File: src/rtl/input_port.sv
// Serial 8N1 input port for a simple accumulator computer.
// Receives characters on rx, holds the last accepted one in INPR and
// signals it with FGI until the controller consumes it with clr_fgi.
// Overrun and framing errors are sticky until clr_err.
module input_port #(
  parameter int CLKS_PER_BIT = 16
) (
  input  logic       clk,
  input  logic       rst,
  input  logic       rx,
  input  logic       clr_fgi,
  input  logic       clr_err,
  output logic       FGI,
  output logic [7:0] INPR,
  output logic       ovr_err,
  output logic       frm_err,
  output logic       busy
);

  // Counter only needs to reach CLKS_PER_BIT-1, so it never wraps inside a bit.
  localparam int CW = (CLKS_PER_BIT > 1) ? $clog2(CLKS_PER_BIT) : 1;
  localparam logic [CW-1:0] HALF_LAST = CW'(CLKS_PER_BIT / 2 - 1);
  localparam logic [CW-1:0] BIT_LAST  = CW'(CLKS_PER_BIT - 1);
  localparam logic [CW-1:0] CNT_ONE   = CW'(1);

  typedef enum logic [2:0] {
    IDLE      = 3'd0,
    START     = 3'd1,
    DATA      = 3'd2,
    STOP      = 3'd3,
    WAIT_IDLE = 3'd4
  } state_t;

  state_t        state_r;
  logic [CW-1:0] cnt_r;
  logic [2:0]    idx_r;
  logic [7:0]    shift_r;
  logic          rx_meta_r;
  logic          rx_sync_r;

  // Two-flop synchronizer; resets to the idle-high line level.
  always_ff @(posedge clk or posedge rst) begin
    if (rst) begin
      rx_meta_r <= 1'b1;
      rx_sync_r <= 1'b1;
    end else begin
      rx_meta_r <= rx;
      rx_sync_r <= rx_meta_r;
    end
  end

  // Receive FSM plus character holding register, flag and error bookkeeping.
  // Clears come first so that a same-edge set or delivery further down wins.
  always_ff @(posedge clk or posedge rst) begin
    if (rst) begin
      state_r <= IDLE;
      cnt_r   <= '0;
      idx_r   <= 3'd0;
      shift_r <= 8'h00;
      INPR    <= 8'h00;
      FGI     <= 1'b0;
      ovr_err <= 1'b0;
      frm_err <= 1'b0;
      busy    <= 1'b0;
    end else begin
      if (clr_fgi) begin
        FGI <= 1'b0;
      end
      if (clr_err) begin
        ovr_err <= 1'b0;
        frm_err <= 1'b0;
      end

      case (state_r)
        IDLE: begin
          if (!rx_sync_r) begin
            state_r <= START;
            cnt_r   <= '0;
            busy    <= 1'b1;
          end
        end

        START: begin
          // Mid-start-bit sample rejects glitches shorter than half a bit.
          if (cnt_r == HALF_LAST) begin
            cnt_r <= '0;
            if (!rx_sync_r) begin
              state_r <= DATA;
              idx_r   <= 3'd0;
            end else begin
              state_r <= IDLE;
              busy    <= 1'b0;
            end
          end else begin
            cnt_r <= cnt_r + CNT_ONE;
          end
        end

        DATA: begin
          if (cnt_r == BIT_LAST) begin
            shift_r <= {rx_sync_r, shift_r[7:1]};
            cnt_r   <= '0;
            idx_r   <= idx_r + 3'd1;
            if (idx_r == 3'd7) begin
              state_r <= STOP;
            end
          end else begin
            cnt_r <= cnt_r + CNT_ONE;
          end
        end

        STOP: begin
          if (cnt_r == BIT_LAST) begin
            cnt_r <= '0;
            if (rx_sync_r) begin
              state_r <= IDLE;
              busy    <= 1'b0;
              // A consume on the same edge frees the holding register.
              if (!FGI || clr_fgi) begin
                INPR <= shift_r;
                FGI  <= 1'b1;
              end else begin
                ovr_err <= 1'b1;
              end
            end else begin
              frm_err <= 1'b1;
              state_r <= WAIT_IDLE;
            end
          end else begin
            cnt_r <= cnt_r + CNT_ONE;
          end
        end

        WAIT_IDLE: begin
          // Line stuck low after a bad stop bit; wait for it to go idle.
          if (rx_sync_r) begin
            state_r <= IDLE;
            busy    <= 1'b0;
          end
        end

        default: begin
          state_r <= IDLE;
          cnt_r   <= '0;
          busy    <= 1'b0;
        end
      endcase
    end
  end

endmodule

File: config.mk
export PLATFORM = ihp-sg13g2
export DESIGN_NAME = input_port
export DESIGN_NICKNAME = d
export VERILOG_FILES = /design/src/rtl/input_port.sv
export SDC_FILE = /design/constraint.sdc
export NUM_CORES = 1
export LEC_CHECK = 0
export BUFFER_PORTS_ARGS = -buffer_cell sg13g2_buf_2
export CORE_UTILIZATION = 61
export CTS_CLUSTER_DIAMETER = 60
export DETAILED_ROUTE_END_ITERATION = 10
export MAX_ROUTING_LAYER = Metal4
export PLACE_DENSITY_LB_ADDON = 0.2
export SLEW_MARGIN = 20
export SYNTH_ARGS = -nofsm -noshare
export SYNTH_HDL_FRONTEND = slang
export SYNTH_SLANG_ARGS = --single-unit
File: constraint.sdc
create_clock -name clk -period 2.2 [get_ports clk]
set_clock_uncertainty 0.2 [all_clocks]
set_input_delay 0.22 -clock clk [delete_from_list [all_inputs] [get_ports clk]]
set_output_delay 0.22 -clock clk [all_outputs]
set_load 0.005 [all_outputs]
==> results.sh, run 1 <==
export IMPL_status="completed"
export IMPL_synth_top_area_share_pct=58.6
export IMPL_setup_viol=0
export IMPL_syn_area_per_cell_um2=20.4
export IMPL_synthTopCellsByArea="dfrbpq_1 59%, mux2_1 12%, o21ai_1 3.1%"
export IMPL_chipWidth_um=101
export IMPL_synthTopCellsByCount="32 x dfrbpq_1, 17 x mux2_1, 9 x nand2_1, 9 x o21ai_1, 7 x nor2_1"
export IMPL_detail_route_vias_per_cell=6.38
export IMPL_r2r_start="state_r[0]"
export IMPL_vias=1034
export IMPL_cts_root_buffer="buf_2"
export IMPL_drv_fanout=0
export IMPL_grt_pass1_vias=1040
export IMPL_syn2layout_area_growth_pct=9.43
export IMPL_drcViolationCount=0
export IMPL_worstPathArrival_ps=1580
export IMPL_hp_class="register to register"
export IMPL_worstSetupStartpointType="register"
export IMPL_cts_buffers=9
export IMPL_synth_seq_cells=32
export IMPL_ys_warn_count=1
export IMPL_final_max_slew_viol_count=0
export IMPL_ys_types=28
export IMPL_route_metal4_wl_um=89
export IMPL_die_h_um=101
export IMPL_fp_row_count=17
export IMPL_track_usage_pct=7.97
export IMPL_diodes=0
export IMPL_htreeDepth=3
export IMPL_hold_slack_ps=101
export IMPL_syn_area_mm2=0.00267
export IMPL_clock_sinks=32
export IMPL_min_from="frm_err"
export IMPL_fill_cells=189
export IMPL_multi_input_area_um2=969
export IMPL_wirelength_metal2_um=2100
export IMPL_seqCellArea_mm2=0.00157
export IMPL_yosysMostFrequentCell="dfrbpq_1"
export IMPL_drt_wirelength_per_cell_um=23.9
export IMPL_overflow=0
export IMPL_tns_ps=0
export IMPL_irDropWorstVdd_mv=3.71
export IMPL_ys_seq_area_share_pct=58.6
export IMPL_cts_tree="built"
export IMPL_syn_num_nets=136
export IMPL_core_mm2=0.00423
export IMPL_required_ps=2100
export IMPL_fmax_mhz=596
export IMPL_grt_pass1_wl_um=6300
export IMPL_wl_um=3870
export IMPL_worstSetupStartpoint="state_r[0]"
export IMPL_period_minus_slack_ps=1680
export IMPL_wl_metal3_um=1680
export IMPL_hpwl_um=2840
export IMPL_nWellTaps=0
export IMPL_drive_above_1_share_pct=17.9
export IMPL_drv_cap=0
export IMPL_drt_initial_drc_count=56
export IMPL_io_pins=17
export IMPL_drtPass1Iterations=4
export IMPL_critPathKind="register to register"
export IMPL_min_period_over_period_pct=76.3
export IMPL_power_density_mw_per_mm2=469
export IMPL_place_congestion=0.585
export IMPL_finalNetCount=169
export IMPL_clk_pin_slew_ps=50
export IMPL_critPathMaxFanout=8
export IMPL_worst_pin_slew_ps=441
export IMPL_clkLatencyLatePin_ps=230
export IMPL_cts_buffer_depth=2
export IMPL_die_area_mm2=0.0102
export IMPL_rsz0062_at_grt="no"
export IMPL_synth_flop_cell="dfrbpq_1"
export IMPL_grt_start_max_net_pins=9
export IMPL_antenna_found_initial=0
export IMPL_io_buffers=16
export IMPL_cp_end_kind="register"
export IMPL_synth_area_leader_cell="dfrbpq_1"
export IMPL_leakagePower_nw=98.9
export IMPL_ant_nets=0
export IMPL_initial_utilization_pct=63.3
export IMPL_postSynthCellCount=131
export IMPL_hold_viol_final=0
export IMPL_slew_headroom_pct=82.4
sequential cells by signal, summed over array words and instances, names as in the netlist:
name	cells
cnt_r	4
idx_r	3
ovr_err	1
FGI	1
state_r	3
shift_r	8
frm_err	1
INPR	8
rx_sync_r	1
busy	1
rx_meta_r	1
where the power goes:
group	switching (mW)	internal, mW
registers	0.0474	0.888
logic	0.132	0.107
clock network	0.119	0.0799
routing by layer:
layer	vias to the layer above	part of all wire, %	GRT usage, %
Metal2	469	54	14.9
Metal5	-	0	-
Metal4	0	2.3	0
Metal3	26	43	8.75
Metal1	539	-	-
worst max-delay path, stage by stage (launching register included):
cell and delay [ps]:
dfrbpq_1 270, and4_1 250, nand3_1 180, nand3b_1 430
mux2_1 230
cell type report:
class | count | area share [%]
multi-input cells | 86 | 33.1
flip-flops and latches | 32 | 53.6
inverters | 7 | 1.36
repair buffers | 28 | 9.18
clock buffers | 9 | 2.79
final timing paths:
check	endpoint	slack, ps	cells past startpoint
max	INPR[2]	520	4
min	frm_err	100	2
max reg2reg	INPR[2]	520	4
min reg2reg	frm_err	100	2
max in group asynchronous	idx_r[1]	1180	4
min in group asynchronous	INPR[0]	130	2
kinds of logic after synthesis:
family / synth area share [%]
AO/OA/AOI/OAI: 6.85
buffers and inverters: 5.16
flip-flops: 58.6
multiplexers: 11.5
XOR/XNOR: 1.63
AND/OR/NAND/NOR: 16.2
layout by cell type, fill, tap and decap left out:
| cell | netlist | routed |
|---|---|---|
| buf_1 | 1 | 8 |
| and4_1 | 1 | 1 |
| nor2b_2 | 1 | 1 |
| nand2b_1 | 5 | 5 |
| nor2_1 | 7 | 7 |
| buf_2 | 0 | 25 |
| inv_1 | 6 | 6 |
| a22oi_1 | 3 | 3 |
| inv_2 | 1 | 1 |
| nand4_1 | 2 | 2 |
| dlygate4sd3_1 | 0 | 4 |
| and2_1 | 3 | 3 |
| dfrbpq_1 | 32 | 32 |
| nand2_1 | 9 | 9 |
| nor4_1 | 2 | 2 |
| or2_1 | 1 | 1 |
| mux2_1 | 17 | 17 |
| nand2b_2 | 1 | 1 |
| nor2b_1 | 5 | 5 |
| and3_2 | 1 | 1 |
| o21ai_1 | 9 | 9 |
| a21oi_1 | 6 | 6 |
| nor3_1 | 2 | 2 |
| nand3_1 | 4 | 4 |
| nand3b_1 | 3 | 3 |
| xor2_1 | 1 | 1 |
| xnor2_1 | 2 | 2 |
| a221oi_1 | 1 | 1 |
timing repair:
| action | 4_1_cts | 5_1_grt |
|---|---|---|
| setup buffers | 0 | 0 |
| resized for setup | 0 | 0 |
| hold buffers | 4 | 0 |
| hold endpoints to repair | 5 | 0 |
metrics by stage:
stage / util (%) / instances / area (µm²) / total power, mW / setup WS [ps]
floorplan: - / 131 / 2670 / 1.15 / 924
global placement: 65.8 / 149 / 2780 / 1.16 / 636
detailed placement: 65.8 / 149 / 2780 / 1.18 / 557
CTS: 69.3 / 162 / 2930 / 1.38 / 529
global route: 69.3 / 162 / 2930 / 1.44 / 384
finish: 69.3 / 162 / 2930 / 1.37 / 522
Power figures use the tool's default switching activity.
==> run 2: changes to the inputs <==
Settings changed: CORE_UTILIZATION 61 to 57.
Clock period 2.2 ns to 1.6 ns, I/O delays scaled along.
==> run 2 against run 1 <==
  * Clock power up 38%
  * Maximum frequency up 12%
  * Hold slack worse by 51 ps
  * Via count down 0.97%
  * Sequential power up 38%
  * Cell area up 2.6%
  * Sequential share of layout area down 1.2 points
  * Core utilization down 0.70 points
  * First-iteration DRC count down 27%
==> results.sh, run 2 (synthesized netlist as in run 1, its figures left out) <==
export IMPL_hold_viol_final=0
export IMPL_cts_root_buffer="buf_2"
export IMPL_cp_cell_sequence="and4_2 > nand3_1 > nand2b_1 > o21ai_1 > dlygate4sd3_1"
export IMPL_drv_fanout=0
export IMPL_route_metal4_wl_um=18
export IMPL_initial_utilization_pct=61.1
export IMPL_syn2layout_area_growth_pct=12.3
export IMPL_overflow=0
export IMPL_drcViolationCount=0
export IMPL_die_h_um=103
export IMPL_wl_um=3840
export IMPL_multi_input_area_um2=971
export IMPL_cts_buffers=9
export IMPL_crit_buf_inv=1
export IMPL_chipWidth_um=103
export IMPL_wl_metal3_um=1630
export IMPL_drv_cap=0
export IMPL_layout_cells_most_common_list="29 x dfrbpq_1, 26 x buf_2, 17 x mux2_1"
export IMPL_hp_class="input port to async pin"
export IMPL_detail_route_vias_per_cell=6.02
export IMPL_hpwl_um=2810
export IMPL_io_pins=17
export IMPL_drtPass1Iterations=4
export IMPL_critPathMaxFanout=6
export IMPL_io_buffers=16
export IMPL_htreeDepth=3
export IMPL_slew_headroom_pct=91.3
export IMPL_worst_pin_slew_ps=217
export IMPL_diodes=0
export IMPL_grt_pass1_wl_um=6320
export IMPL_hold_slack_ps=50.1
export IMPL_fill_cells=194
export IMPL_drt_wirelength_per_cell_um=22.6
export IMPL_cp_depth=5
export IMPL_place_congestion=0.552
export IMPL_drive_above_1_share_pct=20.0
export IMPL_worstPathArrival_ps=1420
export IMPL_grt_pass1_vias=1032
export IMPL_dp_cells=154
export IMPL_slowest_delay_ps=380
export IMPL_critical_path_top_delay_family="simple AND/OR/NAND/NOR gates"
export IMPL_track_usage_pct=7.76
export IMPL_fmax_mhz=664
export IMPL_cts_tree="built"
export IMPL_p_sw_mw=0.405
export IMPL_setup_ws_ps=95.0
export IMPL_power_frac_clock_pct=14.5
export IMPL_cp_end_kind="register"
export IMPL_reg_largest_list="INPR (8), shift_r (8), cnt_r (4)"
export IMPL_status="completed"
export IMPL_grt_start_max_net_pins=9
export IMPL_power_density_mw_per_mm2=631
export IMPL_worstSetupStartpointType="register"
export IMPL_die_area_mm2=0.0107
export IMPL_irDropWorstVdd_mv=7.42
export IMPL_min_period_over_period_pct=94.1
export IMPL_cellInternalPower_mw=1.49
export IMPL_final_common_cell="dfrbpq_1"
export IMPL_antenna_found_initial=0
export IMPL_drt_initial_drc_count=41
export IMPL_cp_slowest_cell="dlygate4sd3_1"
export IMPL_worstSetupStartpoint="cnt_r[0]"
export IMPL_period_minus_slack_ps=1500
export IMPL_setup_viol=0
export IMPL_clkLatencyLatePin_ps=240
export IMPL_vias=1024
export IMPL_final_cells=170
export IMPL_clock_sinks=32
export IMPL_fp_row_count=17
export IMPL_required_ps=1520
export IMPL_setup_reg_to_reg_worst_slack_ps=100
export IMPL_nWellTaps=0
export IMPL_core_mm2=0.00438
export IMPL_ant_nets=0
export IMPL_leakagePower_nw=106
export IMPL_critPathKind="register to register"
export IMPL_r2r_cells=5
export IMPL_combPwrFrac_pct=17.5
export IMPL_r2r_end="ovr_err"
export IMPL_dp_slack_ps=137
export IMPL_critPathCapture="ovr_err"
export IMPL_final_max_slew_viol_count=0
export IMPL_p_sw_share_pct=21.4
export IMPL_r2r_start="cnt_r[0]"
export IMPL_wirelength_metal2_um=2190
export IMPL_tns_ps=0
export IMPL_finalNetCount=177
export IMPL_cts_buffer_depth=2
export IMPL_clk_pin_slew_ps=50
export IMPL_rsz0062_at_grt="no"
export IMPL_seqCellArea_mm2=0.00157
export IMPL_pwr_share_seq_pct=68.0
[run 2: changes by cell type in the layout (fill, tap and decap cells not counted)]
cell | previous run | this run
buf_1 | 8 | 14
dfrbpq_1 | 32 | 29
dfrbpq_2 | 0 | 3
and4_1 | 1 | 0
and4_2 | 0 | 1
buf_2 | 25 | 26
dlygate4sd3_1 | 4 | 5
[run 2: power groups by stage]
stage | clock network, mW | registers [mW] | logic, mW
after floorplan | 0 | 1.29 | 0.289
after global placement | 0 | 1.29 | 0.310
after detailed placement | 0 | 1.30 | 0.317
after CTS | 0.282 | 1.28 | 0.327
after global routing | 0.320 | 1.30 | 0.371
final | 0.275 | 1.29 | 0.332
[run 2: worst min path at each step]
stage	slack [ps]	cells after the start	endpoint
detailed placement	-10	0	rx_sync_r
global route	50	2	shift_r[4]
floorplan	-20	0	rx_sync_r
global placement	-20	0	rx_sync_r
finish	50	2	shift_r[4]
CTS	40	2	shift_r[4]
[run 2: routing by layer]
metal / share of wire, % / global-route usage (%)
Metal3: 42 / 8.15
Metal4: 0.47 / 0
Metal5: 0 / -
Metal2: 57 / 15.0
[run 2: cell type report]
type                            instances  area share [%]
Clock buffer                            9            2.72
Timing Repair Buffer                   36            11.2
Multi-Input combinational cell         86            32.3
Inverter                                7            1.33
Sequential cell                        32            52.4
[run 2: repair_timing]
item,CTS,global route
setup endpoints to repair,0,1
hold buffers,5,0
hold endpoints to repair,5,0
gates resized for setup,0,4
setup buffers,0,2
[run 2: per-stage QoR]
step	cell area (µm²)	power (mW)	util, %
5_1_grt	3000	1.99	68.6
6_report	3000	1.90	68.6
4_1_cts	2980	1.89	68.1
2_1_floorplan	2670	1.58	-
3_3_place_gp	2820	1.60	64.3
3_5_place_dp	2820	1.62	64.3
==> run 3: changes to the inputs <==
Settings changed: CORE_UTILIZATION 57 to 51.
Clock period 1.6 ns to 1.3 ns, I/O delays scaled along.
==> run 3 against run 2 <==
  * Sequential share of layout area down 2.0 points
  * Clock power increased by 69%
  * Sequential power rose by 21%
  * Flip-flop and latch count unchanged
  * Die area rose by 7.7%
  * Global-route usage grew 0.062 points
  * Non-clock buffer count up 2
  * Maximum frequency is 23% higher
  * First-iteration DRC count up 83%
  * Worst setup slack worse by 15 ps
  * Wire length increased by 6.3%
==> results.sh, run 3 (synthesized netlist as in run 1, its figures left out) <==
export IMPL_drv_cap=0
export IMPL_die_area_mm2=0.0115
export IMPL_status="completed"
export IMPL_fmax_mhz=820
export IMPL_place_congestion=0.533
export IMPL_cts_tree="built"
export IMPL_tns_ps=0
export IMPL_leakagePower_nw=132
export IMPL_crit_buf_inv=1
export IMPL_drt_initial_drc_count=75
export IMPL_fill_cells=236
export IMPL_grt_pass1_wl_um=6790
export IMPL_io_buffers=16
export IMPL_layout_cells_most_common_list="32 x dfrbpq_1, 18 x buf_2, 17 x mux2_1"
export IMPL_cts_buffers=9
export IMPL_reg_largest_list="INPR (8), shift_r (8), cnt_r (4)"
export IMPL_clkLatencyLatePin_ps=220
export IMPL_clock_sinks=32
export IMPL_finalNetCount=179
export IMPL_final_max_slew_viol_count=0
export IMPL_vias=1074
export IMPL_grt_start_max_net_pins=9
export IMPL_cts_root_buffer="buf_4"
export IMPL_cts_buffer_depth=2
export IMPL_grt_pass1_vias=1132
export IMPL_drcViolationCount=0
export IMPL_drtPass1Iterations=4
export IMPL_min_period_over_period_pct=93.8
export IMPL_wl_um=4080
export IMPL_drt_wirelength_per_cell_um=23.7
export IMPL_cp_cell_sequence="nand3b_1 > nor3_2 > buf_1 > mux2_1"
export IMPL_final_common_cell="dfrbpq_1"
export IMPL_slowest_delay_ps=230
export IMPL_ant_nets=0
export IMPL_worst_pin_slew_ps=213
export IMPL_hpwl_um=3100
export IMPL_hold_viol_final=0
export IMPL_worstPathArrival_ps=1120
export IMPL_drive_above_1_share_pct=20.9
export IMPL_power_density_mw_per_mm2=804
export IMPL_slew_headroom_pct=91.5
export IMPL_antenna_found_initial=0
export IMPL_critPathKind="register to register"
export IMPL_hp_class="input port to async pin"
export IMPL_period_minus_slack_ps=1220
export IMPL_irDropWorstVdd_mv=8.81
export IMPL_chipWidth_um=107
export IMPL_detail_route_vias_per_cell=6.24
export IMPL_clk_pin_slew_ps=40
export IMPL_worstSetupStartpoint="cnt_r[3]"
export IMPL_io_pins=17
export IMPL_drv_fanout=0
export IMPL_overflow=0
export IMPL_track_usage_pct=7.82
export IMPL_cp_end_kind="register"
export IMPL_diodes=0
export IMPL_syn2layout_area_growth_pct=16.3
export IMPL_worstSetupStartpointType="register"
export IMPL_cp_slowest_cell="dfrbpq_1"
export IMPL_die_h_um=107
export IMPL_required_ps=1200
export IMPL_nWellTaps=0
export IMPL_setup_viol=0
export IMPL_core_mm2=0.00490
export IMPL_critPathMaxFanout=5
export IMPL_fp_row_count=18
export IMPL_final_util_pct=63.5
export IMPL_critical_path_top_delay_family="simple AND/OR/NAND/NOR gates"
export IMPL_htreeDepth=3
export IMPL_initial_utilization_pct=54.6
export IMPL_r2r_start="cnt_r[3]"
==> run 3: cell count changes in the layout (fill, tap and decap cells not counted), moves of 2 or more <==
cell,before,now
buf_4,0,10
buf_2,26,18
dfrbpq_1,29,32
dfrbpq_2,3,0
buf_8,0,2
==> run 3: final timing paths <==
| check | end | slack [ps] | cells after the start |
|---|---|---|---|
| min | shift_r[7] | 90 | 2 |
| max reg2reg | shift_r[0] | 80 | 4 |
| max | shift_r[0] | 80 | 4 |
| min reg2reg | ovr_err | 90 | 2 |
| min in group clk | ovr_err | 90 | 2 |
| max in group asynchronous | state_r[0] | 600 | 3 |
==> run 3: repair_timing <==
item                                    CTS  global route
gates resized for setup                   0             4
setup buffers                             0             0
endpoints found under the setup margin    0             9
hold buffers                              4             0
hold endpoints to repair                  5             0
==> run 3: cell type report <==
type / count / area, µm² / area share, %
Timing Repair Buffer: 38 / 385 / 12.4
Inverter: 7 / 39.9 / 1.28
Clock buffer: 9 / 131 / 4.20
Multi-Input combinational cell: 86 / 987 / 31.7
Sequential cell: 32 / 1570 / 50.4
==> run 3: where the power goes <==
| group | internal, mW | switching, mW |
|---|---|---|
| sequential | 1.51 | 0.0524 |
| combinational | 0.208 | 0.269 |
| clock | 0.252 | 0.212 |
| total | 1.97 | 0.533 |
==> run 3: metrics by stage <==
stage / power [mW] / cell area (µm²) / setup WS [ps] / std cells / hold WS (ps)
after CTS: 2.50 / 3080 / 42.3 / 172 / 87.8
after detailed placement: 2.03 / 2890 / 59.4 / 159 / -12.3
after global placement: 2.01 / 2890 / 68.6 / 159 / -14.0
after global routing: 2.63 / 3110 / -14.3 / 172 / 91.3
final: 2.50 / 3110 / 80.2 / 172 / 93.5
after floorplan: 1.94 / 2670 / 24.2 / 131 / -19.2
==> run 3: per-layer routing <==
metal   global-route usage, %  vias up  wire, µm
Metal5                      -        -         0
Metal4                  0.128        0       194
Metal3                   8.47       33      1780
Metal1                      -      560         -
Metal2                   14.7      481      2110
